This run uses the ASAP7 PDK with modified .lib files. The gates' delay, capacitance and power values were changed, so the results differ from those of the original ASAP7. The other PDK files (.lef, .gds, wire RC) are unchanged.

**src/rtl/dac_playback_ctrl.sv**
```systemverilog
// Waveform playback sequencer: sample RAM plus a window/repeat streamer feeding the DAC.
// Read path is RAM register -> output register, so the first sample lands two edges after start.
module dac_playback_ctrl #(
  parameter int bits   = 16,
  parameter int DEPTH  = 64,
  parameter int ADDR_W = $clog2(DEPTH)
) (
  input  logic              clk,
  input  logic              rst,
  input  logic              wr_en,
  input  logic [ADDR_W-1:0] wr_addr,
  input  logic [bits-1:0]   wr_data,
  input  logic [ADDR_W:0]   cfg_len,
  input  logic [7:0]        cfg_reps,
  input  logic [bits-1:0]   cfg_idle,
  input  logic              start,
  input  logic              stop,
  output logic [bits-1:0]   m_axis_tdata,
  output logic              m_axis_tvalid,
  output logic              busy,
  output logic              done,
  output logic              err
);
  localparam logic [1:0] S_IDLE  = 2'd0;
  localparam logic [1:0] S_PRIME = 2'd1;
  localparam logic [1:0] S_PLAY  = 2'd2;

  localparam logic [ADDR_W:0]   DEPTH_L = (ADDR_W+1)'(DEPTH);
  localparam logic [ADDR_W:0]   ONE_L   = (ADDR_W+1)'(1);
  localparam logic [ADDR_W-1:0] ONE_A   = ADDR_W'(1);

  logic [bits-1:0]   mem [DEPTH];
  logic [bits-1:0]   rd_data;
  logic [1:0]        state;
  logic [ADDR_W-1:0] addr;
  logic [ADDR_W:0]   len_q;
  logic [7:0]        reps_q, rep;
  logic              rd_last, out_last;
  logic              len_ok, wrap, last_rd;

  // Read-before-write: a same-address collision returns the old sample.
  always_ff @(posedge clk) begin
    if (wr_en) mem[wr_addr] <= wr_data;
    rd_data <= mem[addr];
  end

  assign len_ok  = (cfg_len != '0) && (cfg_len <= DEPTH_L);
  assign wrap    = ({1'b0, addr} == (len_q - ONE_L));
  // Final read of the final repetition; it reaches the output one edge later.
  assign last_rd = wrap && (reps_q != 8'd0) && (rep == reps_q - 8'd1);
  assign busy    = (state != S_IDLE);

  always_ff @(posedge clk) begin
    if (rst) begin
      state         <= S_IDLE;
      addr          <= '0;
      len_q         <= '0;
      reps_q        <= '0;
      rep           <= '0;
      rd_last       <= 1'b0;
      out_last      <= 1'b0;
      m_axis_tdata  <= '0;
      m_axis_tvalid <= 1'b0;
      done          <= 1'b0;
      err           <= 1'b0;
    end else begin
      done <= 1'b0;
      err  <= 1'b0;
      case (state)
        S_IDLE: begin
          m_axis_tdata  <= cfg_idle;
          m_axis_tvalid <= 1'b0;
          if (start && !stop) begin
            if (len_ok) begin
              state    <= S_PRIME;
              len_q    <= cfg_len;
              reps_q   <= cfg_reps;
              addr     <= '0;
              rep      <= '0;
              rd_last  <= 1'b0;
              out_last <= 1'b0;
            end else begin
              err <= 1'b1;
            end
          end
        end
        S_PRIME, S_PLAY: begin
          if (stop || (state == S_PLAY && out_last)) begin
            state         <= S_IDLE;
            m_axis_tdata  <= cfg_idle;
            m_axis_tvalid <= 1'b0;
            done          <= 1'b1;
          end else begin
            if (state == S_PLAY) begin
              m_axis_tdata  <= rd_data;
              m_axis_tvalid <= 1'b1;
              out_last      <= rd_last;
            end
            state   <= S_PLAY;
            rd_last <= last_rd;
            addr    <= wrap ? '0 : addr + ONE_A;
            if (wrap) rep <= rep + 8'd1;
          end
        end
        default: state <= S_IDLE;
      endcase
    end
  end
endmodule

```
**config.mk**
```make
export PLATFORM = asap7
export DESIGN_NAME = dac_playback_ctrl
export DESIGN_NICKNAME = d
export VERILOG_FILES = /design/src/rtl/dac_playback_ctrl.sv
export SDC_FILE = /design/constraint.sdc
export NUM_CORES = 1
export LEC_CHECK = 0
export CAP_MARGIN = 10
export CORE_ASPECT_RATIO = 1.25
export CORE_MARGIN = 3
export CORE_UTILIZATION = 40
export CORNER = TC
export DETAILED_ROUTE_END_ITERATION = 10
export DONT_BUFFER_PORTS = 1
export GPL_ROUTABILITY_DRIVEN = 0
export GPL_TIMING_DRIVEN = 0
export SETUP_SLACK_MARGIN = 20.0
export SLEW_MARGIN = 20
export SYNTH_ARGS = -nofsm -noshare
export SYNTH_HDL_FRONTEND = slang
export SYNTH_SLANG_ARGS = --single-unit
export TC_NLDM_LIB_FILES = /design/modified/asap7sc7p5t_AO_RVT_TT_nldm_211120.lib /design/modified/asap7sc7p5t_INVBUF_RVT_TT_nldm_220122.lib /design/modified/asap7sc7p5t_OA_RVT_TT_nldm_211120.lib /design/modified/asap7sc7p5t_SIMPLE_RVT_TT_nldm_211120.lib /design/modified/asap7sc7p5t_SEQ_RVT_TT_nldm_220123.lib
```
**constraint.sdc**
```tcl
# times in ps, capacitances in fF
create_clock -name clk -period 520 [get_ports clk]
set_input_delay 104 -clock clk [delete_from_list [all_inputs] [get_ports clk]]
set_output_delay 104 -clock clk [all_outputs]
set_load 2 [all_outputs]
```
**asap7_excerpts/config.mk**
```make
# From asap7/config.mk (excerpt)
# A value set with ?= is a default, which the design's own settings replace.
export DONT_USE_CELLS          = *x1p*_ASAP7* *xp*_ASAP7*
export DONT_USE_CELLS          += SDF* ICG*
export MIN_ROUTING_LAYER       ?= M2
export MIN_CLK_ROUTING_LAYER   ?= M4
export MAX_ROUTING_LAYER       ?= M7
```
**asap7_excerpts/tech.lef**
```lef
# From asap7/lef/asap7_tech_1x_201209.lef (excerpt)
LAYER M2
  TYPE ROUTING ;
  DIRECTION HORIZONTAL ;
  WIDTH 0.018 ;
  PITCH 0.045 0.036 ;
END M2
LAYER M3
  TYPE ROUTING ;
  DIRECTION VERTICAL ;
  PITCH 0.036 ;
  WIDTH 0.018 ;
END M3
LAYER M4
  TYPE ROUTING ;
  DIRECTION HORIZONTAL ;
  PITCH 0.048 ;
  WIDTH 0.024 ;
END M4
LAYER M5
  TYPE ROUTING ;
  DIRECTION VERTICAL ;
  PITCH 0.048 ;
  WIDTH 0.024 ;
END M5
LAYER M6
  TYPE ROUTING ;
  DIRECTION HORIZONTAL ;
  PITCH 0.064 ;
  WIDTH 0.032 ;
END M6
LAYER M7
  TYPE ROUTING ;
  DIRECTION VERTICAL ;
  PITCH 0.064 ;
  WIDTH 0.032 ;
  TYPE ROUTING ;
  DIRECTION VERTICAL ;
END M7
# From asap7/lef/asap7sc7p5t_28_R_1x_220121a.lef (excerpt)
SITE asap7sc7p5t
  CLASS CORE ;
  SIZE 0.054 BY 0.270 ;
END asap7sc7p5t
```
**asap7_excerpts/setRC.tcl**
```tcl
# From asap7/setRC.tcl (excerpt)
# Resistance in kohm and capacitance in fF, per um of wire. Final timing uses extracted values instead.
set_layer_rc -layer M2 -resistance 4.62311E-02 -capacitance 1.84542E-01
set_layer_rc -layer M3 -resistance 3.63251E-02 -capacitance 1.53955E-01
set_layer_rc -layer M4 -resistance 2.03083E-02 -capacitance 1.89434E-01
set_layer_rc -layer M5 -resistance 1.93005E-02 -capacitance 1.71593E-01
set_layer_rc -layer M6 -resistance 1.18619E-02 -capacitance 1.76146E-01
set_layer_rc -layer M7 -resistance 1.25311E-02 -capacitance 1.47030E-01
set_wire_rc -signal -resistance 3.23151E-02 -capacitance 1.73323E-01
set_wire_rc -clock -resistance 5.13971E-02 -capacitance 1.44549E-01
```
**asap7_excerpts/modified/cells.lib**
```liberty
/* modified .lib (not the original values) */
/* An excerpt, not the whole library; the values are the modified ones that the flow read. It holds,
   for a selection of cell families, the type with the most total area after synthesis of run 1.
   Some cells of the worst setup path after synthesis of run 1 are included. Some of that path's
   arcs have their delay table, with only the index points near the path's slews and loads. Further
   tables are examples, with their first few index points only. Units and nominal conditions, the
   same in each file, are given once. Other cells, attributes and tables are omitted. */
/* /design/modified/asap7sc7p5t_AO_RVT_TT_nldm_211120.lib (modified) */
library (asap7sc7p5t_AO_RVT_TT_nldm_211120) {
  delay_model : table_lookup;
  capacitive_load_unit (1,ff);
  leakage_power_unit : "1pW";
  time_unit : "1ps";
  voltage_unit : "1V";
  nom_voltage : 0.7;
  lu_table_template (delay_template_7x7_x1) {
    variable_1 : input_net_transition;
    variable_2 : total_output_net_capacitance;
  }
  power_lut_template (power_template_7x7_x1) {
    variable_1 : input_transition_time;
    variable_2 : total_output_net_capacitance;
  }
  cell (AO21x1_ASAP7_75t_R) {
    area : 0.08748;
    leakage_power () {
      value : 53.3865;
    }
    pin (Y) {
      direction : output;
      function : "(A1 * A2) + (B)";
      max_capacitance : 46.08;
      timing () {
        related_pin : "A1";
        timing_sense : positive_unate;
        timing_type : combinational;
        cell_rise (delay_template_7x7_x1) {
          index_1 ("5, 10, 20");
          index_2 ("0.72, 1.44, 2.88");
          values ( \
            "13.4628, 16.1052, 20.9067", \
            "14.3574, 16.9985, 21.7956", \
            "16.0006, 18.6445, 23.4514" \
          );
        }
      }
      internal_power () {
        related_pin : "B";
        when : "(!A1 * !A2)";
        rise_power (power_template_7x7_x1) {
          index_1 ("5, 10");
          index_2 ("0.72, 1.44, 2.88");
          values ( \
            "0.0636754, 0.0662294, 0.0683204", \
            "0.0610546, 0.0634643, 0.0656321" \
          );
        }
      }
    }
    pin (A1) {
      direction : input;
      capacitance : 0.683911;
      rise_capacitance : 0.683911;
      fall_capacitance : 0.673399;
    }
    pin (A2) {
      direction : input;
      capacitance : 0.701125;
      rise_capacitance : 0.701125;
      fall_capacitance : 0.70062;
    }
    pin (B) {
      direction : input;
      capacitance : 0.702007;
      rise_capacitance : 0.694347;
      fall_capacitance : 0.702007;
    }
  }
}
/* /design/modified/asap7sc7p5t_INVBUF_RVT_TT_nldm_220122.lib (modified) */
library (asap7sc7p5t_INVBUF_RVT_TT_nldm_211120) {
  lu_table_template (delay_template_7x7_x1) {
    variable_1 : input_net_transition;
    variable_2 : total_output_net_capacitance;
  }
  cell (BUFx2_ASAP7_75t_R) {
    area : 0.0729;
    leakage_power () {
      value : 60.0274;
    }
    pin (Y) {
      direction : output;
      function : "A";
      max_capacitance : 92.16;
      timing () {
        related_pin : "A";
        timing_sense : positive_unate;
        timing_type : combinational;
        cell_fall (delay_template_7x7_x1) {
          index_1 ("5, 10, 20");
          index_2 ("2.88, 5.76");
          values ( \
            "21.9481, 27.3161", \
            "23.6892, 29.0579", \
            "27.3555, 32.6558" \
          );
        }
      }
    }
    pin (A) {
      direction : input;
      capacitance : 0.496879;
      rise_capacitance : 0.496879;
      fall_capacitance : 0.496834;
    }
  }
  cell (INVx1_ASAP7_75t_R) {
    area : 0.04374;
    leakage_power () {
      value : 40.4155;
    }
    pin (Y) {
      direction : output;
      function : "!A";
      max_capacitance : 46.08;
      timing () {
        related_pin : "A";
        timing_sense : negative_unate;
        timing_type : combinational;
        cell_rise (delay_template_7x7_x1) {
          index_1 ("5, 10, 20");
          index_2 ("0.72, 1.44, 2.88");
          values ( \
            "4.90408, 6.98729, 11.0586", \
            "6.17655, 8.24729, 12.2922", \
            "8.23117, 10.8407, 15.0269" \
          );
        }
      }
    }
    pin (A) {
      direction : input;
      capacitance : 0.626127;
      rise_capacitance : 0.626127;
      fall_capacitance : 0.625843;
    }
  }
}
/* /design/modified/asap7sc7p5t_OA_RVT_TT_nldm_211120.lib (modified) */
library (asap7sc7p5t_OA_RVT_TT_nldm_211120) {
  lu_table_template (delay_template_7x7_x1) {
    variable_1 : input_net_transition;
    variable_2 : total_output_net_capacitance;
  }
  cell (OA211x2_ASAP7_75t_R) {
    area : 0.11664;
    leakage_power () {
      value : 95.0676;
    }
    pin (Y) {
      direction : output;
      function : "(A1 * B * C) + (A2 * B * C)";
      max_capacitance : 92.16;
    }
    pin (A1) {
      direction : input;
      capacitance : 0.580829;
      rise_capacitance : 0.574916;
      fall_capacitance : 0.580829;
    }
    pin (A2) {
      direction : input;
      capacitance : 0.615121;
      rise_capacitance : 0.614815;
      fall_capacitance : 0.615121;
    }
    pin (B) {
      direction : input;
      capacitance : 0.468636;
      rise_capacitance : 0.468636;
      fall_capacitance : 0.461183;
    }
    pin (C) {
      direction : input;
      capacitance : 0.4813;
      rise_capacitance : 0.4813;
      fall_capacitance : 0.471069;
    }
  }
  cell (OA21x2_ASAP7_75t_R) {
    area : 0.10206;
    pin (Y) {
      direction : output;
      function : "(A1 * B) + (A2 * B)";
      max_capacitance : 92.16;
      timing () {
        related_pin : "A2";
        timing_sense : positive_unate;
        timing_type : combinational;
        cell_fall (delay_template_7x7_x1) {
          index_1 ("20, 40, 80");
          index_2 ("1.44, 2.88, 5.76");
          values ( \
            "28.2634, 31.7266, 37.4671", \
            "34.282, 37.7652, 43.53", \
            "42.9291, 46.6267, 52.5942" \
          );
        }
      }
    }
    pin (A1) {
      direction : input;
      capacitance : 0.660074;
      rise_capacitance : 0.651103;
      fall_capacitance : 0.660074;
    }
    pin (A2) {
      direction : input;
      capacitance : 0.69602;
      rise_capacitance : 0.69487;
      fall_capacitance : 0.69602;
    }
    pin (B) {
      direction : input;
      capacitance : 0.681458;
      rise_capacitance : 0.681458;
      fall_capacitance : 0.672482;
    }
  }
}
/* /design/modified/asap7sc7p5t_SIMPLE_RVT_TT_nldm_211120.lib (modified) */
library (asap7sc7p5t_SIMPLE_RVT_TT_nldm_211120) {
  lu_table_template (delay_template_7x7_x1) {
    variable_1 : input_net_transition;
    variable_2 : total_output_net_capacitance;
  }
  power_lut_template (power_template_7x7_x1) {
    variable_1 : input_transition_time;
    variable_2 : total_output_net_capacitance;
  }
  cell (AND2x2_ASAP7_75t_R) {
    area : 0.08748;
    leakage_power () {
      value : 106.348;
    }
    pin (Y) {
      direction : output;
      function : "(A * B)";
      max_capacitance : 92.16;
    }
    pin (A) {
      direction : input;
      capacitance : 0.473659;
      rise_capacitance : 0.473659;
      fall_capacitance : 0.460701;
    }
    pin (B) {
      direction : input;
      capacitance : 0.515796;
      rise_capacitance : 0.515504;
      fall_capacitance : 0.515796;
    }
  }
  cell (AND5x1_ASAP7_75t_R) {
    area : 0.11664;
    pin (Y) {
      direction : output;
      function : "(A * B * C * D * E)";
      max_capacitance : 368.64;
      timing () {
        related_pin : "B";
        timing_sense : positive_unate;
        timing_type : combinational;
        cell_rise (delay_template_7x7_x1) {
          index_1 ("10, 20, 40");
          index_2 ("5.76, 11.52, 23.04");
          values ( \
            "50.1451, 70.3788, 109.647", \
            "52.0789, 72.3171, 111.606", \
            "55.8941, 76.1441, 115.428" \
          );
        }
      }
    }
    pin (A) {
      direction : input;
      capacitance : 0.505145;
      rise_capacitance : 0.503272;
      fall_capacitance : 0.505145;
    }
    pin (B) {
      direction : input;
      capacitance : 0.458309;
      rise_capacitance : 0.458309;
      fall_capacitance : 0.44784;
    }
    pin (C) {
      direction : input;
      capacitance : 0.457399;
      rise_capacitance : 0.457399;
      fall_capacitance : 0.445788;
    }
    pin (D) {
      direction : input;
      capacitance : 0.45881;
      rise_capacitance : 0.45881;
      fall_capacitance : 0.446162;
    }
    pin (E) {
      direction : input;
      capacitance : 0.494924;
      rise_capacitance : 0.494924;
      fall_capacitance : 0.481293;
    }
  }
  cell (NAND2x1_ASAP7_75t_R) {
    area : 0.08748;
    leakage_power () {
      value : 73.9008;
    }
    pin (Y) {
      direction : output;
      function : "(!A) + (!B)";
      max_capacitance : 46.08;
      timing () {
        related_pin : "A";
        timing_sense : negative_unate;
        timing_type : combinational;
        cell_rise (delay_template_7x7_x1) {
          index_1 ("20, 40");
          index_2 ("1.44, 2.88");
          values ( \
            "13.6908, 17.9493", \
            "18.4838, 23.466" \
          );
        }
      }
    }
    pin (A) {
      direction : input;
      capacitance : 1.18822;
      rise_capacitance : 1.18822;
      fall_capacitance : 1.14477;
    }
    pin (B) {
      direction : input;
      capacitance : 1.1884;
      rise_capacitance : 1.18661;
      fall_capacitance : 1.1884;
    }
  }
  cell (NOR2x1_ASAP7_75t_R) {
    area : 0.08748;
    leakage_power () {
      value : 36.9283;
    }
    pin (Y) {
      direction : output;
      function : "(!A * !B)";
      max_capacitance : 46.08;
      timing () {
        related_pin : "A";
        timing_sense : negative_unate;
        timing_type : combinational;
        cell_rise (delay_template_7x7_x1) {
          index_1 ("5, 10, 20");
          index_2 ("0.72, 1.44, 2.88");
          values ( \
            "7.40693, 9.64603, 14.0571", \
            "8.60691, 10.8637, 15.2977", \
            "10.5121, 13.0233, 17.4811" \
          );
        }
      }
      internal_power () {
        related_pin : "B";
        rise_power (power_template_7x7_x1) {
          index_1 ("5, 10, 20");
          index_2 ("0.72, 1.44, 2.88");
          values ( \
            "0.123164, 0.125578, 0.127312", \
            "0.119259, 0.122973, 0.124003", \
            "0.116578, 0.118557, 0.120756" \
          );
        }
      }
    }
    pin (A) {
      direction : input;
      capacitance : 0.921251;
      rise_capacitance : 0.886644;
      fall_capacitance : 0.921251;
    }
    pin (B) {
      direction : input;
      capacitance : 0.935806;
      rise_capacitance : 0.935806;
      fall_capacitance : 0.933533;
    }
  }
  cell (OR3x1_ASAP7_75t_R) {
    area : 0.08748;
    leakage_power () {
      value : 48.4054;
    }
    pin (Y) {
      direction : output;
      function : "(A) + (B) + (C)";
      max_capacitance : 46.08;
      timing () {
        related_pin : "B";
        timing_sense : positive_unate;
        timing_type : combinational;
        cell_fall (delay_template_7x7_x1) {
          index_1 ("10, 20");
          index_2 ("0.72, 1.44");
          values ( \
            "25.1421, 28.2975", \
            "27.2502, 30.4068" \
          );
        }
      }
    }
    pin (A) {
      direction : input;
      capacitance : 0.621084;
      rise_capacitance : 0.621084;
      fall_capacitance : 0.618883;
    }
    pin (B) {
      direction : input;
      capacitance : 0.580715;
      rise_capacitance : 0.56883;
      fall_capacitance : 0.580715;
    }
    pin (C) {
      direction : input;
      capacitance : 0.581015;
      rise_capacitance : 0.568022;
      fall_capacitance : 0.581015;
    }
  }
  cell (XNOR2x2_ASAP7_75t_R) {
    area : 0.16038;
    leakage_power () {
      value : 132.461;
    }
    pin (Y) {
      direction : output;
      function : "(A * B) + (!A * !B)";
      max_capacitance : 92.16;
      timing () {
        related_pin : "A";
        timing_sense : positive_unate;
        timing_type : combinational;
        when : "B";
        cell_rise (delay_template_7x7_x1) {
          index_1 ("5, 10");
          index_2 ("1.44, 2.88, 5.76");
          values ( \
            "21.0035, 24.5481, 30.6354", \
            "22.1109, 25.655, 31.7435" \
          );
        }
      }
    }
    pin (A) {
      direction : input;
      capacitance : 0.855936;
      rise_capacitance : 0.852186;
      fall_capacitance : 0.855936;
    }
    pin (B) {
      direction : input;
      capacitance : 0.827506;
      rise_capacitance : 0.827506;
      fall_capacitance : 0.735478;
    }
  }
}
/* /design/modified/asap7sc7p5t_SEQ_RVT_TT_nldm_220123.lib (modified) */
library (asap7sc7p5t_SEQ_RVT_TT_nldm_220123) {
  lu_table_template (delay_template_7x7) {
    variable_1 : input_net_transition;
    variable_2 : total_output_net_capacitance;
  }
  power_lut_template (passive_power_template_7x1) {
    variable_1 : input_transition_time;
  }
  cell (DFFHQNx1_ASAP7_75t_R) {
    area : 0.2916;
    leakage_power () {
      value : 192.979;
    }
    pin (QN) {
      direction : output;
      function : "IQN";
      max_capacitance : 46.08;
      timing () {
        related_pin : "CLK";
        timing_sense : non_unate;
        timing_type : rising_edge;
        cell_rise (delay_template_7x7) {
          index_1 ("5, 10");
          index_2 ("0.72, 1.44");
          values ( \
            "37.5085, 41.4068", \
            "38.889, 42.7918" \
          );
        }
      }
    }
    pin (CLK) {
      direction : input;
      capacitance : 0.474736;
      rise_capacitance : 0.474467;
      fall_capacitance : 0.474736;
      internal_power () {
        when : "(!D * !QN)";
        fall_power (passive_power_template_7x1) {
          index_1 ("5, 10, 20");
          values ( \
            "0.522192, 0.519069, 0.5137" \
          );
        }
      }
    }
    pin (D) {
      direction : input;
      capacitance : 0.558822;
      rise_capacitance : 0.558822;
      fall_capacitance : 0.555706;
    }
    ff (IQN,IQNN) {
      clocked_on : "CLK";
      next_state : "!D";
    }
  }
}
```
# results with the modified .lib
**After elaboration in Yosys (flattened, before gate mapping)**

Memories as Yosys holds them, arrays and structs flattened. A register that Yosys moved wholly into a read port is not among the register bits.
Index checks and enable logic that the tools add are counted.

- Add/sub/neg operators: 4
- $lt $le $gt $ge: 1
- Eq/ne operators: 10
- Mux-type cells: 31
- Bitwise operators: 3
- Reductions and logical operators: 21

Operators with widths:

| cell | count |
|---|---|
| $mux 16 | 2 |
| $mux 8 | 4 |
| $pmux 16 s2 | 1 |
| $mux 6 | 4 |
| $pmux 8 s2 | 1 |
| $pmux 6 s2 | 1 |
| $mux 1 | 11 |
| $ne 2x2->1 const B | 5 |
| $reduce_and 5->1 | 2 |
| $add 8x1->8 const B | 1 |
| $eq 8x8->1 | 1 |
| $reduce_bool 8->1 | 1 |
| $sub 8x1->8 const B | 1 |
| $eq 6x7->1 | 1 |
| $le 7x7->1 const B | 1 |
| $reduce_bool 7->1 | 1 |
| $sub 7x1->7 const B | 1 |
| $add 6x1->6 const B | 1 |
| $mux 2 | 3 |
| $pmux 1 s2 | 3 |
| $logic_and 1x1->1 | 5 |
| $pmux 2 s2 | 1 |
| $reduce_and 2->1 | 2 |
| $reduce_and 4->1 | 1 |
| 11 further kinds | 15 |

- Bits in registers: 52
- Memory bits (writable): 1024
- Input bits: 58
- Output and inout bits: 20
- Logic and storage cells: 82
- Memories kept: 1

Memory list:

| name | words | width | read ports | clocked after Yosys merged registers in | wr ports | RTL line | text |
|---|---|---|---|---|---|---|---|
| mem | 64 | 16 | 1 | 1 | 1 | 32 | `logic [bits-1:0] mem [DEPTH];` |

**Depth between registers and ports, before layout**

Gate-level depths: netlist of run 1.

- Depth after elaboration: 6
- Mapped depth: 11
- Gate-level depth less buffers: 7

**Worst setup path after synthesis of run 1**

No wires, ideal clock.

- Kind: in2reg
- From: input port cfg_len[3]
- To: register rep[5]
- Setup time: 16.0 ps
- Arrival time: 339.2 ps
- Required time: 504.0 ps
- Setup slack: 164.8 ps
- Stages: 8
- Path buffers: 2
- Cell sequence: OR4x1 > OA21x2 > OR3x1 > BUFx2 > NAND2x1 > BUFx3 > AND5x1 > OA31x2

- Word-level cells in the longest chain between the ends: 4
- Elaborated cells on any way between the ends: 5
- Those cells by class: order compare: 1; eq/ne: 1; reduce/logical: 3

Ends and longest elaborated chain:

| what | RTL line | text |
|---|---|---|
| from (decl) | 13 | `input logic [ADDR_W:0] cfg_len,` |
| $le 7x7->1 or $reduce_bool 7->1 (tied branches) | 47 | `assign len_ok = (cfg_len != '0) && (cfg_len <= DEPTH_L);` |
| $logic_and 1x1->1 (*) | 47 |  |
| $ne 2x2->1 (no line) (*) | -- |  |
| $reduce_and 5->1 (no line) (*) | -- |  |
| to (signal assigned) | 102 | `if (wrap) rep <= rep + 8'd1;` |
| to (decl) | 37 | `logic [7:0] reps_q, rep;` |

Mark *: on every way between the ends. The rest lies on a longest branch, timed or not.
A chain may end at the register's enable or synchronous reset.

**Use of the excerpt's cells after synthesis of run 1**

Instances and area:

| library cell | count | area of all instances (um^2) |
|---|---|---|
| DFFHQNx1 | 1092 | 318.427 |
| AO21x1 | 1180 | 103.226 |
| NOR2x1 | 1034 | 90.454 |
| OA211x2 | 473 | 55.171 |
| NAND2x1 | 436 | 38.141 |
| BUFx2 | 496 | 36.158 |
| INVx1 | 455 | 19.902 |
| OR3x1 | 203 | 17.758 |
| AND2x2 | 195 | 17.059 |
| OA21x2 | 67 | 6.838 |
| XNOR2x2 | 15 | 2.406 |
| AND5x1 | 7 | 0.816 |
| types not in the excerpt (20) | 349 | 36.902 |
| all cells | 6002 | 743.259 |

**Cell delays on the worst setup path before layout of run 1**

No wires, ideal clock.

- Kind: in2reg
- Arrival at the input port: 104.0 ps

Arcs:

| library cell | arc | edges | slew at the input (ps) | output load (fF) | cell delay (ps) | output arrival (ps) |
|---|---|---|---|---|---|---|
| OR4x1 | D -> Y | fall -> fall | 0.0 | 2.38 | 38.8 | 142.8 |
| OA21x2 | A2 -> Y | fall -> fall | 22.4 | 1.16 | 28.3 | 171.1 |
| OR3x1 | B -> Y | fall -> fall | 10.5 | 0.50 | 24.3 | 195.3 |
| BUFx2 | A -> Y | fall -> fall | 9.2 | 5.22 | 27.8 | 223.1 |
| NAND2x1 | A -> Y | fall -> rise | 22.3 | 2.85 | 18.5 | 241.6 |
| BUFx3 | A -> Y | rise -> rise | 27.2 | 8.31 | 33.0 | 274.6 |
| AND5x1 | B -> Y | rise -> rise | 29.2 | 1.27 | 38.0 | 312.7 |
| OA31x2 | A3 -> Y | rise -> rise | 18.5 | 0.56 | 26.6 | 339.2 |

- Arrival time: 339.2 ps
- Required time: 504.0 ps
- Setup slack: 164.8 ps

# results with the modified .lib
==> results.txt, run 1 <==
Summing all multi-input logic gate instances after layout gives 362 um^2. After layout, the minimum clock period comes to 466 ps. In this run the standard cell core region covers 1840 um^2. Number of levels the H-tree was split into: 2.

Among cell families on the critical path, the largest total delay comes from buffers and inverters. Sorting the synthesized cells by area gives the leading types as DFFHQNx1_ASAP7_75t_R, AO21x1_ASAP7_75t_R, NOR2x1_ASAP7_75t_R, OA211x2_ASAP7_75t_R, NAND2x1_ASAP7_75t_R. The number of nets in the synthesized netlist is 6060. The first global-routing pass estimated 42000 um of wire. The count of state elements after synthesis works out to 1092. DRC marker count from the first detailed-route iteration: 1531. From synthesis to final layout, the design area changed by 5.85%.

The logs give 0.225 for the combinational share of power and 318 um^2 for the register cell area after layout. The share of the cycle needed by the critical path after routing was 0.897; the leakage power was 437 nW. The floorplan step defined a die boundary enclosing 2410 um^2.

The tools report the final-report max-slew violation count as 0. The minimum hold slack was 19.9 ps. The transition time at the pin with the least slew margin is 149 ps.

The routed design uses 15500 um of M3 wire. The final layout contains routed wiring with a total length of 33400 um. Together, buffers and inverters on the worst path number 4.

The number of iterations in the first detailed-routing pass came out at 5. Wire segments on M4 add up to 5340 um in the final route. The number of top-level pins was 78; the share of flip-flops with an asynchronous set or reset was 0. For the overall global routing resource usage, the log shows 0.156. The count of endpoints failing hold in the final timing report was 0; the clock slew seen by the registers of the worst setup and hold paths was 17 ps.

Based on the critical path, the design can be clocked at up to 2140 MHz. The area fraction of the dominant cell type after synthesis came out at 0.428. The portion of total power attributed to sequential cells is 0.495, and the fraction of final layout cells sized beyond drive strength 1 is 0.239. For this block, wires on M2 add up to 9790 um. After routing the design area is 787 um^2. Clock latency on the worst-skew pair, taken at its later pin, is 107 ps. Synthesis produced 6002 cells. Cell type with the largest total area after synthesis: DFFHQNx1_ASAP7_75t_R. In this run the tool buffered the top-level ports with 0 buffer cells. The average instance in the mapped netlist occupies 0.124 um^2. Counting along the longest clock path gives a buffer depth of 3.

The element type at the critical path start was a flip-flop. The slowest stage of the critical path belongs to the cell BUFx2_ASAP7_75t_R. The number of clock sinks seen by CTS is 1092, and the maximum fanout along the worst path is 10. The run gives 0 as the max capacitance violation total.

The share of synthesized area occupied by flip-flops and latches was 0.428. The floorplan has 177 rows. The cts-stage hold buffer count is 0.

The data required time of the critical path was 608 ps; the via count of the first global-routing pass was 48300. After clock tree synthesis, the setup repair step added 0 buffers. Clock tree synthesis inserted a total of 60 buffers. The largest stage delay on the critical path is 77 ps. In the layout the commonest cells are AO21x1_ASAP7_75t_R, DFFHQNx1_ASAP7_75t_R, NOR2x1_ASAP7_75t_R. The tree is rooted in a BUFx16f_ASAP7_75t_R.

Prevailing post-synth register cell: DFFHQNx1_ASAP7_75t_R. The count of yosys warnings during synthesis was 1. In this run the worst hold path is classified as primary input to flip-flop. The remaining max-slew budget at the tightest pin was 0.534; the number of nets with antenna violations after routing was 0.

The flow ran to the end, and the final reports show no timing, DRC or antenna violations. The switching power is 2.20 mW. Walking the worst path, the cells encountered are INVx1 -> BUFx2 -> BUFx2 -> BUFx2 -> OAI21x1 -> OA211x2 -> OA21x2 -> OR3x1.

After detailed placement, the total cell area comes to 756 um^2. The tools report the antenna diode instance count as 0. The slack of the critical path was 53.6 ps. The total overflow left after global routing is 0.

Measured along the x axis, the die boundary spans 44.6 um. The critical path is of the flip-flop to flip-flop type. Dividing the detail-routed via count by the number of cells gives 9.43.

The most repeated library cell on the critical path was BUFx2_ASAP7_75t_R. The number of instances resized during post-cts repair was 0; the half-perimeter wire length after placement was 22900 um. The floorplan step set the die height to 54.2 um. The most common library cell in the layout ignoring fill and taps was AO21x1_ASAP7_75t_R. The net count reported at finish was 6122.

The internal portion of the total power is 4.62 mW. TritonCTS built the clock tree. The starting utilization of the core area came out at 0.404. Proportion of power drawn by the clock network: 0.280. IR analysis of the VDD net gives a maximum drop of 4.04 mV. The synthesized netlist occupies a cell area of 743 um^2.

The final core utilization is 0.428. Counting the fill cells in the layout gives 9240. For the number of failing setup endpoints in the final timing report, the log shows 0. Dividing the detail-routed wire length by the instance count gives 5.10 um. Across all layers, the routed design uses 61800 vias. The power density normalized to cell area was 8670 nW/um^2. Summed over all failing endpoints, the final setup total negative slack is 0 ps. STA classifies the critical path endpoint as a flip-flop. The detailed-route DRC error count is 0, and the switching share of power is 0.323. Counting distinct cell types in the post-synthesis netlist gives 32.

For the final database, setup skew stands at 13.1 ps. The pin count of the biggest net entering global routing was 25; the post-place setup slack was 82.0 ps. Setup repair after global routing left no endpoint under its margin. At the worst endpoint, the arrival time is 554 ps.
path summary, 6_finish.rpt:
kind,start,to,slack (ps),depth (start not counted)
setup / recovery,addr[1]$_SDFFE_PP0P_,rd_data[14]$_DFF_P_,54,8
hold / removal,cfg_reps[5],reps_q[5]$_SDFFE_PP0P_,20,1
setup reg to reg,addr[1]$_SDFFE_PP0P_,rd_data[14]$_DFF_P_,54,8
hold reg to reg,m_axis_tdata[3]$_SDFFE_PP0P_,m_axis_tdata[3]$_SDFFE_PP0P_,47,1
final cells by class:
type                       instances  area share
clock inverter                    24     0.00243
clock buffer                      84      0.0364
tap                              443      0.0164
buffer                           565      0.0545
sequential                      1092       0.405
inverter                         455      0.0253
multi-input combinational       3890       0.460
metal layers:
layer	global-route usage	part of all wire
M7	0.000340	0.00024
M4	0.0804	0.16
M3	0.313	0.46
M5	0.0791	0.082
M2	0.296	0.29
M6	0	0.0011
cell families after synthesis:
family          Yosys count  synth area share
compound gates         1828             0.241
xor+xnor                 21           0.00453
buf+inv                1020            0.0844
flops                  1092             0.428
simple gates           2041             0.242
power by group through the flow:
| stage | Clock [mW] | Combinational (mW) | Sequential [mW] |
|---|---|---|---|
| 5_1_grt | 1.95 | 1.57 | 3.40 |
| 3_3_place_gp | 0 | 1.47 | 3.44 |
| 3_5_place_dp | 0 | 1.48 | 3.44 |
| 4_1_cts | 1.88 | 1.49 | 3.37 |
| 2_1_floorplan | 0 | 1.20 | 3.40 |
| 6_report | 1.91 | 1.53 | 3.38 |
state kept, by name, summed over array words and instances (netlist names):
signal / flops
addr: 6
done: 1
err: 1
len_q: 7
m_axis_tdata: 16
m_axis_tvalid: 1
mem: 1024
out_last: 1
rd_data: 16
rd_last: 1
rep: 8
reps_q: 8
state: 2
worst register-to-register path, stage delays in order (launching register included):
cell and delay (ps):
DFFHQNx1_ASAP7_75t_R 43, INVx1_ASAP7_75t_R 37, BUFx2_ASAP7_75t_R 74, BUFx2_ASAP7_75t_R 76
BUFx2_ASAP7_75t_R 82, OAI21x1_ASAP7_75t_R 30, OA211x2_ASAP7_75t_R 46, OA21x2_ASAP7_75t_R 30
OR3x1_ASAP7_75t_R 36
cells in the mapped netlist (17+ instances only):
library cell	instances
AO21x1_ASAP7_75t_R	1180
DFFHQNx1_ASAP7_75t_R	1092
NOR2x1_ASAP7_75t_R	1034
BUFx2_ASAP7_75t_R	496
OA211x2_ASAP7_75t_R	473
INVx1_ASAP7_75t_R	455
NAND2x1_ASAP7_75t_R	436
OR3x1_ASAP7_75t_R	203
AND2x2_ASAP7_75t_R	195
AND3x1_ASAP7_75t_R	93
OAI21x1_ASAP7_75t_R	77
OA21x2_ASAP7_75t_R	67
BUFx3_ASAP7_75t_R	59
AND4x1_ASAP7_75t_R	34
OR4x1_ASAP7_75t_R	21
OR2x2_ASAP7_75t_R	17
stage by stage:
step,total power [mW],cells
floorplan,4.60,6002
global placement,4.91,6445
detailed placement,4.92,6445
CTS,6.74,6553
global route,6.91,6553
finish,6.82,6553
Note: power is estimated with default switching activity, not from simulation.
==> inputs of run 2 (changes only) <==
--- a/config.mk
+++ b/config.mk
@@ -6,6 +6,8 @@
 export NUM_CORES = 1
 export LEC_CHECK = 0
 export CAP_MARGIN = 10
+export CELL_PAD_IN_SITES_DETAIL_PLACEMENT = 0
+export CELL_PAD_IN_SITES_GLOBAL_PLACEMENT = 2
 export CORE_ASPECT_RATIO = 1.25
 export CORE_MARGIN = 3
 export CORE_UTILIZATION = 40
@@ -14,6 +16,7 @@
 export DONT_BUFFER_PORTS = 1
 export GPL_ROUTABILITY_DRIVEN = 0
 export GPL_TIMING_DRIVEN = 0
+export PLACE_DENSITY_LB_ADDON = 0.1
 export SETUP_SLACK_MARGIN = 20.0
 export SLEW_MARGIN = 20
 export SYNTH_ARGS = -nofsm -noshare
==> constraint.sdc (replaced) <==
# times in ps, capacitances in fF
create_clock -name clk -period 520 [get_ports clk]
set_input_delay 52 -clock clk [delete_from_list [all_inputs] [get_ports clk]]
set_output_delay 52 -clock clk [all_outputs]
set_load 2 [all_outputs]
# results with the modified .lib
==> results.txt, run 2 (synthesis results as in run 1) <==
The flow ran to the end, and the final reports show no timing, DRC or antenna violations. The maximum clock path buffer count is 3 (unchanged). Top library cells by usage in the layout, fill and taps aside: AO21x1_ASAP7_75t_R, DFFHQNx1_ASAP7_75t_R, NOR2x1_ASAP7_75t_R (unchanged). The clock slew seen by the registers of the worst setup and hold paths is 18 ps (was 17 ps). For the overall global routing resource usage, the log shows 0.170 (was 0.156).

The endpoint class of the critical path is a flip-flop (unchanged). The amount of wire on M4 after detailed routing was 5230 um (was 5340 um). For the DRC marker count from the first detailed-route iteration, the log shows 1653 (was 1531). Chip width: 44.6 um (unchanged). The vertical die dimension is 54.2 um (unchanged).

The run gives 24900 um (was 22900 um) as the half-perimeter wire length after placement. The data required time of the critical path was 606 ps (was 608 ps); the depth of the worst register-to-register path was 8 (unchanged). Final core utilization: 0.433 (was 0.428). TritonCTS built the clock tree.

The detailed-route DRC error count is 0 (unchanged), and the slack of the critical path is 23.7 ps (was 53.6 ps). The setup TNS after final layout was 0 ps (unchanged); the switching power was 2.24 mW (was 2.20 mW). The start point of the worst hold path was cfg_idle[11] (was cfg_reps[5]).

The remaining max-slew budget at the tightest pin was 0.480 (was 0.534); the M2 track demand over resource in global routing was 0.344 (was 0.296). The proportion of power drawn by the clock network is 0.293 (was 0.280). For the setup slack on the worst flop-to-flop path, the log shows 24 ps (was 54 ps). Antenna diode instance count: 0 (unchanged). The tools report the capture instance of the worst register-to-register path as rd_data[6]$_DFF_P_ (was rd_data[14]$_DFF_P_). The starting utilization of the core area was 0.404 (unchanged); the final setup skew was 11.2 ps (was 13.1 ps). The clock latency reported for the late side of the worst-skew pair came out at 101 ps (was 107 ps).

The number of flip-flops in the largest register is 1024 (unchanged). The routed wirelength normalized by instance count came out at 5.43 um (was 5.10 um). The area of the die was 2410 um^2 (unchanged).

The fraction of final layout cells sized beyond drive strength 1 is 0.252 (was 0.239), and the count of endpoints failing hold in the final timing report is 0 (unchanged). The portion of total power attributed to sequential cells is 0.486 (was 0.495), and the max capacitance violation total is 0 (unchanged). For the combinational share of power, the log shows 0.221 (was 0.225). Pin count of the biggest net entering global routing: 25 (unchanged). The run gives 6221 (was 6122) as the net count reported at finish.

The element type at the critical path start was a flip-flop (unchanged). The minimum hold slack is 14.4 ps (was 19.9 ps), and the number of rows in the core area is 177 (unchanged). The type of the setup path with the least slack is flip-flop to flip-flop (unchanged). Routed via count: 62600 (was 61800). The power density normalized to cell area is 8720 nW/um^2 (was 8670 nW/um^2), and the via density per instance is 9.41 (was 9.43). The switching share of power is 0.322 (was 0.323), and the share of the cycle needed by the critical path after routing is 0.954 (was 0.897). The tools report the number of levels the H-tree was split into as 3 (was 2). The tools report the root buffer selected by CTS as BUFx16f_ASAP7_75t_R (unchanged). Setup repair after global routing left no endpoint under its margin.

The run gives 44800 um (was 42000 um) as the global-route wire length before repair. Busiest layer in global routing: M3 (unchanged). The layout-stage area growth over the synthesis result came out at 7.17% (was 5.85%).

The number of nets with antenna violations after routing is 0 (unchanged). The total internal power is 4.71 mW (was 4.62 mW), and the peak clock frequency supported by timing is 2010 MHz (was 2140 MHz). Count of input and output buffers: 0 (unchanged).

The maximum fanout along the worst path came out at 10 (unchanged). For the leakage power, the log shows 442 nW (was 437 nW). The worst min-delay path endpoint was m_axis_tdata[11]$_SDFFE_PP0P_ (was reps_q[5]$_SDFFE_PP0P_).

The placeable core area came out at 1840 um^2 (unchanged). Top Registers: mem x1024, m_axis_tdata x16, rd_data x16 (unchanged). The number of clock sinks seen by CTS is 1092 (unchanged), and the number of failing setup endpoints in the final timing report is 0 (unchanged). The run gives 78 (unchanged) as the number of top-level pins. The final-report max-slew violation count was 0 (unchanged).

Most common library cell in the layout ignoring fill and taps: AO21x1_ASAP7_75t_R (unchanged). The number of iterations in the first detailed-routing pass is 5 (unchanged), and the TritonCTS buffer count is 67 (was 60). Amount of wire on M3 after detailed routing: 17300 um (was 15500 um). The run gives 36200 um (was 33400 um) as the total wirelength of the detailed-routed design.

The logs give 0.0872 (was 0.0804) for the fraction of M4 tracks used by global routing and 3.45 mV (was 4.04 mV) for the worst voltage drop across the vdd grid. The post-place setup slack was 61.8 ps (was 82.0 ps). The logs give 0 (unchanged) for the remaining global-route overflow and 583 ps (was 554 ps) for the data arrival time of the worst path. Time the worst path needs with I/O delays and setup: 496 ps (was 466 ps). The M3 usage in global routing came out at 0.349 (was 0.313). The register bank with the most flops is mem (unchanged). The reg-to-reg startpoint is addr[1]$_SDFFE_PP0P_ (unchanged). The via count of the first global-routing pass was 48400 (was 48300). Class of the tightest hold or removal check: primary input to flip-flop (unchanged). The total power consumption of the routed design came out at 6.94 mW (was 6.82 mW). The run gives 12100 um (was 9790 um) as the detailed-routing wirelength on M2.

The run gives 0 (unchanged) as the post-CTS setup-driven buffer insertion count. The number of cells on the worst hold path is 4 (was 1), and the transition time at the pin with the least slew margin is 166 ps (was 149 ps).
[run 2: cell types whose count changed in the layout (fill, tap and decap cells not counted), moves of 2 or more]
cell,previous run,this run
BUFx2_ASAP7_75t_R,507,601
INVx4_ASAP7_75t_R,3,5
CKINVDCx6p67_ASAP7_75t_R,0,2
INVx2_ASAP7_75t_R,9,12
INVx5_ASAP7_75t_R,3,5
BUFx24_ASAP7_75t_R,57,60
BUFx4f_ASAP7_75t_R,15,8
BUFx16f_ASAP7_75t_R,5,9
[run 2: per-stage QoR]
stage | cells | cell area (um^2)
finish | 6656 | 797
global route | 6656 | 797
CTS | 6656 | 797
detailed placement | 6445 | 756
global placement | 6445 | 756
floorplan | 6002 | 743
[run 2: cell type report]
| class | count | area, um^2 |
|---|---|---|
| clock inverter | 33 | 3.12 |
| clock buffer | 86 | 30.5 |
| fill | 9761 | 1040 |
| timing repair buffer | 92 | 6.71 |
| inverter | 455 | 19.9 |
| multi-input combinational | 3890 | 362 |
| tap | 443 | 12.9 |
| sequential | 1092 | 318 |
| buffer | 565 | 42.9 |
[run 2: what timing repair did]
action,4_1_cts,5_1_grt
hold endpoints to repair,74,0
hold buffers,92,0
gates resized for setup,0,0
[run 2: worst max-delay path by stage]
stage,start,to,cells after the start
CTS,addr[1]$_SDFFE_PP0P_,rd_data[6]$_DFF_P_,8
global placement,addr[1]$_SDFFE_PP0P_,rd_data[6]$_DFF_P_,8
floorplan,cfg_len[3],rep[5]$_SDFFE_PP0P_,8
global route,addr[1]$_SDFFE_PP0P_,rd_data[6]$_DFF_P_,8
detailed placement,addr[1]$_SDFFE_PP0P_,rd_data[6]$_DFF_P_,8
finish,addr[1]$_SDFFE_PP0P_,rd_data[6]$_DFF_P_,8
[run 2: worst max-delay path: stages (launching register included)]
cell,delay [ps]
DFFHQNx1_ASAP7_75t_R,42
INVx1_ASAP7_75t_R,42
BUFx2_ASAP7_75t_R,66
BUFx2_ASAP7_75t_R,74
BUFx2_ASAP7_75t_R,84
OAI21x1_ASAP7_75t_R,29
OA211x2_ASAP7_75t_R,47
AO21x1_ASAP7_75t_R,19
AO221x1_ASAP7_75t_R,32
[run 2: per-layer routing]
layer	vias to the layer above	part of all wire
M3	5756	0.48
M4	687	0.14
M7	-	0.00089
M1	20100	-
M5	45	0.043
M2	36000	0.33
M6	11	0.00066
[run 2: power by group through the flow]
stage / combinational (mW) / clock [mW] / sequential (mW)
2_1_floorplan: 1.20 / 0 / 3.40
3_3_place_gp: 1.47 / 0 / 3.44
3_5_place_dp: 1.48 / 0 / 3.44
4_1_cts: 1.50 / 2.01 / 3.38
5_1_grt: 1.58 / 2.09 / 3.40
6_report: 1.53 / 2.03 / 3.38
==> inputs of run 3 (changes only) <==
--- a/config.mk
+++ b/config.mk
@@ -6,8 +6,6 @@
 export NUM_CORES = 1
 export LEC_CHECK = 0
 export CAP_MARGIN = 10
-export CELL_PAD_IN_SITES_DETAIL_PLACEMENT = 0
-export CELL_PAD_IN_SITES_GLOBAL_PLACEMENT = 2
 export CORE_ASPECT_RATIO = 1.25
 export CORE_MARGIN = 3
 export CORE_UTILIZATION = 40
@@ -16,9 +14,8 @@
 export DONT_BUFFER_PORTS = 1
 export GPL_ROUTABILITY_DRIVEN = 0
 export GPL_TIMING_DRIVEN = 0
-export PLACE_DENSITY_LB_ADDON = 0.1
 export SETUP_SLACK_MARGIN = 20.0
-export SLEW_MARGIN = 20
+export SLEW_MARGIN = 40
 export SYNTH_ARGS = -nofsm -noshare
 export SYNTH_HDL_FRONTEND = slang
 export SYNTH_SLANG_ARGS = --single-unit
# results with the modified .lib
==> results.txt, run 3 (synthesis results as in run 1) <==
The tools report the global-route wire length before repair as 42100 um (was 44800 um). The time the worst path needs with I/O delays and setup works out to 467 ps (was 496 ps). The count of endpoints failing hold in the final timing report was 0 (unchanged). Vertical die dimension: 54.2 um (unchanged). The type of the setup path with the least slack was flip-flop to flip-flop (unchanged). The transition time at the pin with the least slew margin is 149 ps (was 166 ps).

The kind of cell adding the most delay to the critical path was buffers and inverters (unchanged). The slowest cell on the critical path was BUFx2_ASAP7_75t_R (unchanged). The setup TNS after final layout is 0 ps (unchanged). For the routed via count, the log shows 61800 (was 62600).

The remaining max-slew budget at the tightest pin came out at 0.535 (was 0.480). The tools report the post-place setup slack as 82.0 ps (was 61.8 ps). Cells along the critical path: INVx1 -> BUFx2 -> BUFx2 -> BUFx2 -> OAI21x1 -> OA211x2 -> OA21x2 -> OR3x1 (was INVx1 -> BUFx2 -> BUFx2 -> BUFx2 -> OAI21x1 -> OA211x2 -> AO21x1 -> AO221x1).

The TritonCTS buffer count came out at 60 (was 67). The worst voltage drop across the vdd grid is 4.04 mV (was 3.45 mV), and the max capacitance violation total is 0 (unchanged). The logs give 0 (unchanged) for the remaining global-route overflow and 1840 um^2 (unchanged) for the placeable core area. The via density per instance came out at 9.29 (was 9.41).

The layout-stage area growth over the synthesis result was 6.83% (was 7.17%). The run gives 5 (unchanged) as the number of iterations in the first detailed-routing pass. The maximum clock path buffer count is 3 (unchanged), and the number of nets with antenna violations after routing is 0 (unchanged). The register bank with the most flops is mem (unchanged). For the DRC marker count from the first detailed-route iteration, the log shows 1583 (was 1653). Peak clock frequency supported by timing: 2140 MHz (was 2010 MHz). The endpoint class of the critical path was a flip-flop (unchanged). The maximum fanout along the worst path came out at 10 (unchanged). Setup repair after global routing left no endpoint under its margin. For the number of top-level pins, the log shows 78 (unchanged). The most common library cell in the layout ignoring fill and taps was AO21x1_ASAP7_75t_R (unchanged).

The antenna diode instance count is 0 (unchanged). Pin count of the biggest net entering global routing: 25 (unchanged). The tools report the net count reported at finish as 6222 (was 6221). The tools report the number of rows in the core area as 177 (unchanged).

The overall global routing resource usage is 0.157 (was 0.170). The count of input and output buffers came out at 0 (unchanged). The number of flip-flops in the largest register came out at 1024 (unchanged). The share of the cycle needed by the critical path after routing is 0.897 (was 0.954), and the starting utilization of the core area is 0.404 (unchanged).

Slack of the critical path: 53.4 ps (was 23.7 ps). The data required time of the critical path was 609 ps (was 606 ps); the number of levels the H-tree was split into was 2 (was 3). The tools report the minimum hold slack as 14.4 ps (about the same). The logs give 440 nW (was 442 nW) for the leakage power and 0 (unchanged) for the final-report max-slew violation count. The data arrival time of the worst path is 555 ps (was 583 ps), and the number of clock sinks seen by CTS is 1092 (unchanged). Class of the tightest hold or removal check: primary input to flip-flop (unchanged). The fraction of final layout cells sized beyond drive strength 1 came out at 0.251 (was 0.252).

The total wirelength of the detailed-routed design came out at 33400 um (was 36200 um). Top library cells by usage in the layout, fill and taps aside: AO21x1_ASAP7_75t_R, DFFHQNx1_ASAP7_75t_R, NOR2x1_ASAP7_75t_R (unchanged). The via count of the first global-routing pass was 48900 (was 48400); the clock slew seen by the registers of the worst setup and hold paths was 18 ps (about the same). The run finished with clean final reports. The tools report the number of failing setup endpoints in the final timing report as 0 (unchanged). The most repeated library cell on the critical path is BUFx2_ASAP7_75t_R (unchanged).

The largest stage delay on the critical path works out to 76 ps (was 84 ps). The logs give 0 (unchanged) for the number of instances resized during post-cts repair and 2410 um^2 (unchanged) for the area of the die. The chip width is 44.6 um (unchanged). The half-perimeter wire length after placement was 22900 um (was 24900 um). TritonCTS built the clock tree.

Final core utilization: 0.432 (was 0.433). The root buffer selected by CTS was BUFx16f_ASAP7_75t_R (unchanged). Element type at the critical path start: a flip-flop (unchanged). The worst path buffer plus inverter count was 4 (unchanged). The detailed-route DRC error count was 0 (unchanged); the clock latency reported for the late side of the worst-skew pair was 105 ps (was 101 ps). The routed wirelength normalized by instance count works out to 5.03 um (was 5.43 um).

Top Registers: mem x1024, m_axis_tdata x16, rd_data x16 (unchanged). The power density normalized to cell area works out to 8600 nW/um^2 (was 8720 nW/um^2). The final setup skew was 12.0 ps (was 11.2 ps).
-- run 3: final timing paths --
kind                                           start                      endpoint  slack (ps)  cells after the start
worst max register to register  addr[1]$_SDFFE_PP0P_           rd_data[14]$_DFF_P_          53                      8
worst max-delay path            addr[1]$_SDFFE_PP0P_           rd_data[14]$_DFF_P_          53                      8
worst min register to register  mem[20][0]$_DFFE_PP_          mem[20][0]$_DFFE_PP_          55                      2
worst min-delay path                     cfg_idle[0]  m_axis_tdata[0]$_SDFFE_PP0P_          14                      4
-- run 3: per-stage QoR --
stage / power, mW / area [um^2] / instances
final: 6.83 / 794 / 6653
after global routing: 6.93 / 794 / 6653
after CTS: 6.75 / 794 / 6653
after detailed placement: 4.92 / 756 / 6445
after global placement: 4.91 / 756 / 6445
after floorplan: 4.60 / 743 / 6002
-- run 3: repair_timing --
action	4_1_cts	5_1_grt
hold endpoints to repair	83	0
hold buffers	100	0
setup buffers	0	0
-- run 3: worst min-delay path, stage by stage --
cell,delay (ps)
BUFx2_ASAP7_75t_R,16
OA211x2_ASAP7_75t_R,30
AO21x1_ASAP7_75t_R,14
AND2x2_ASAP7_75t_R,15
-- run 3: power breakdown --
group          internal (mW)  total, mW  switching (mW)
clock network          0.969       1.91           0.937
logic                  0.670       1.55           0.875
registers               2.99       3.38           0.391
total                   4.62       6.83            2.20
-- run 3: final cells by class --
class                           count  area (um^2)
Clock buffer                       84         28.6
Buffer                            565         42.9
Clock inverter                     24         1.91
Fill cell                        9234         1050
Multi-Input combinational cell   3890          362
Timing Repair Buffer              100         7.29
Inverter                          455         19.9
Sequential cell                  1092          318
Tap cell                          443         12.9
-- run 3: routing by layer --
layer	wire length (um)	global-route usage	vias to the layer above	part of all wire
M3	15500	0.314	6412	0.46
M1	-	-	20100	-
M5	2750	0.0791	46	0.082
M7	11	0.000340	-	0.00033
M6	34	0	6	0.0010
M4	5260	0.0802	1015	0.16
M2	9870	0.296	34200	0.30
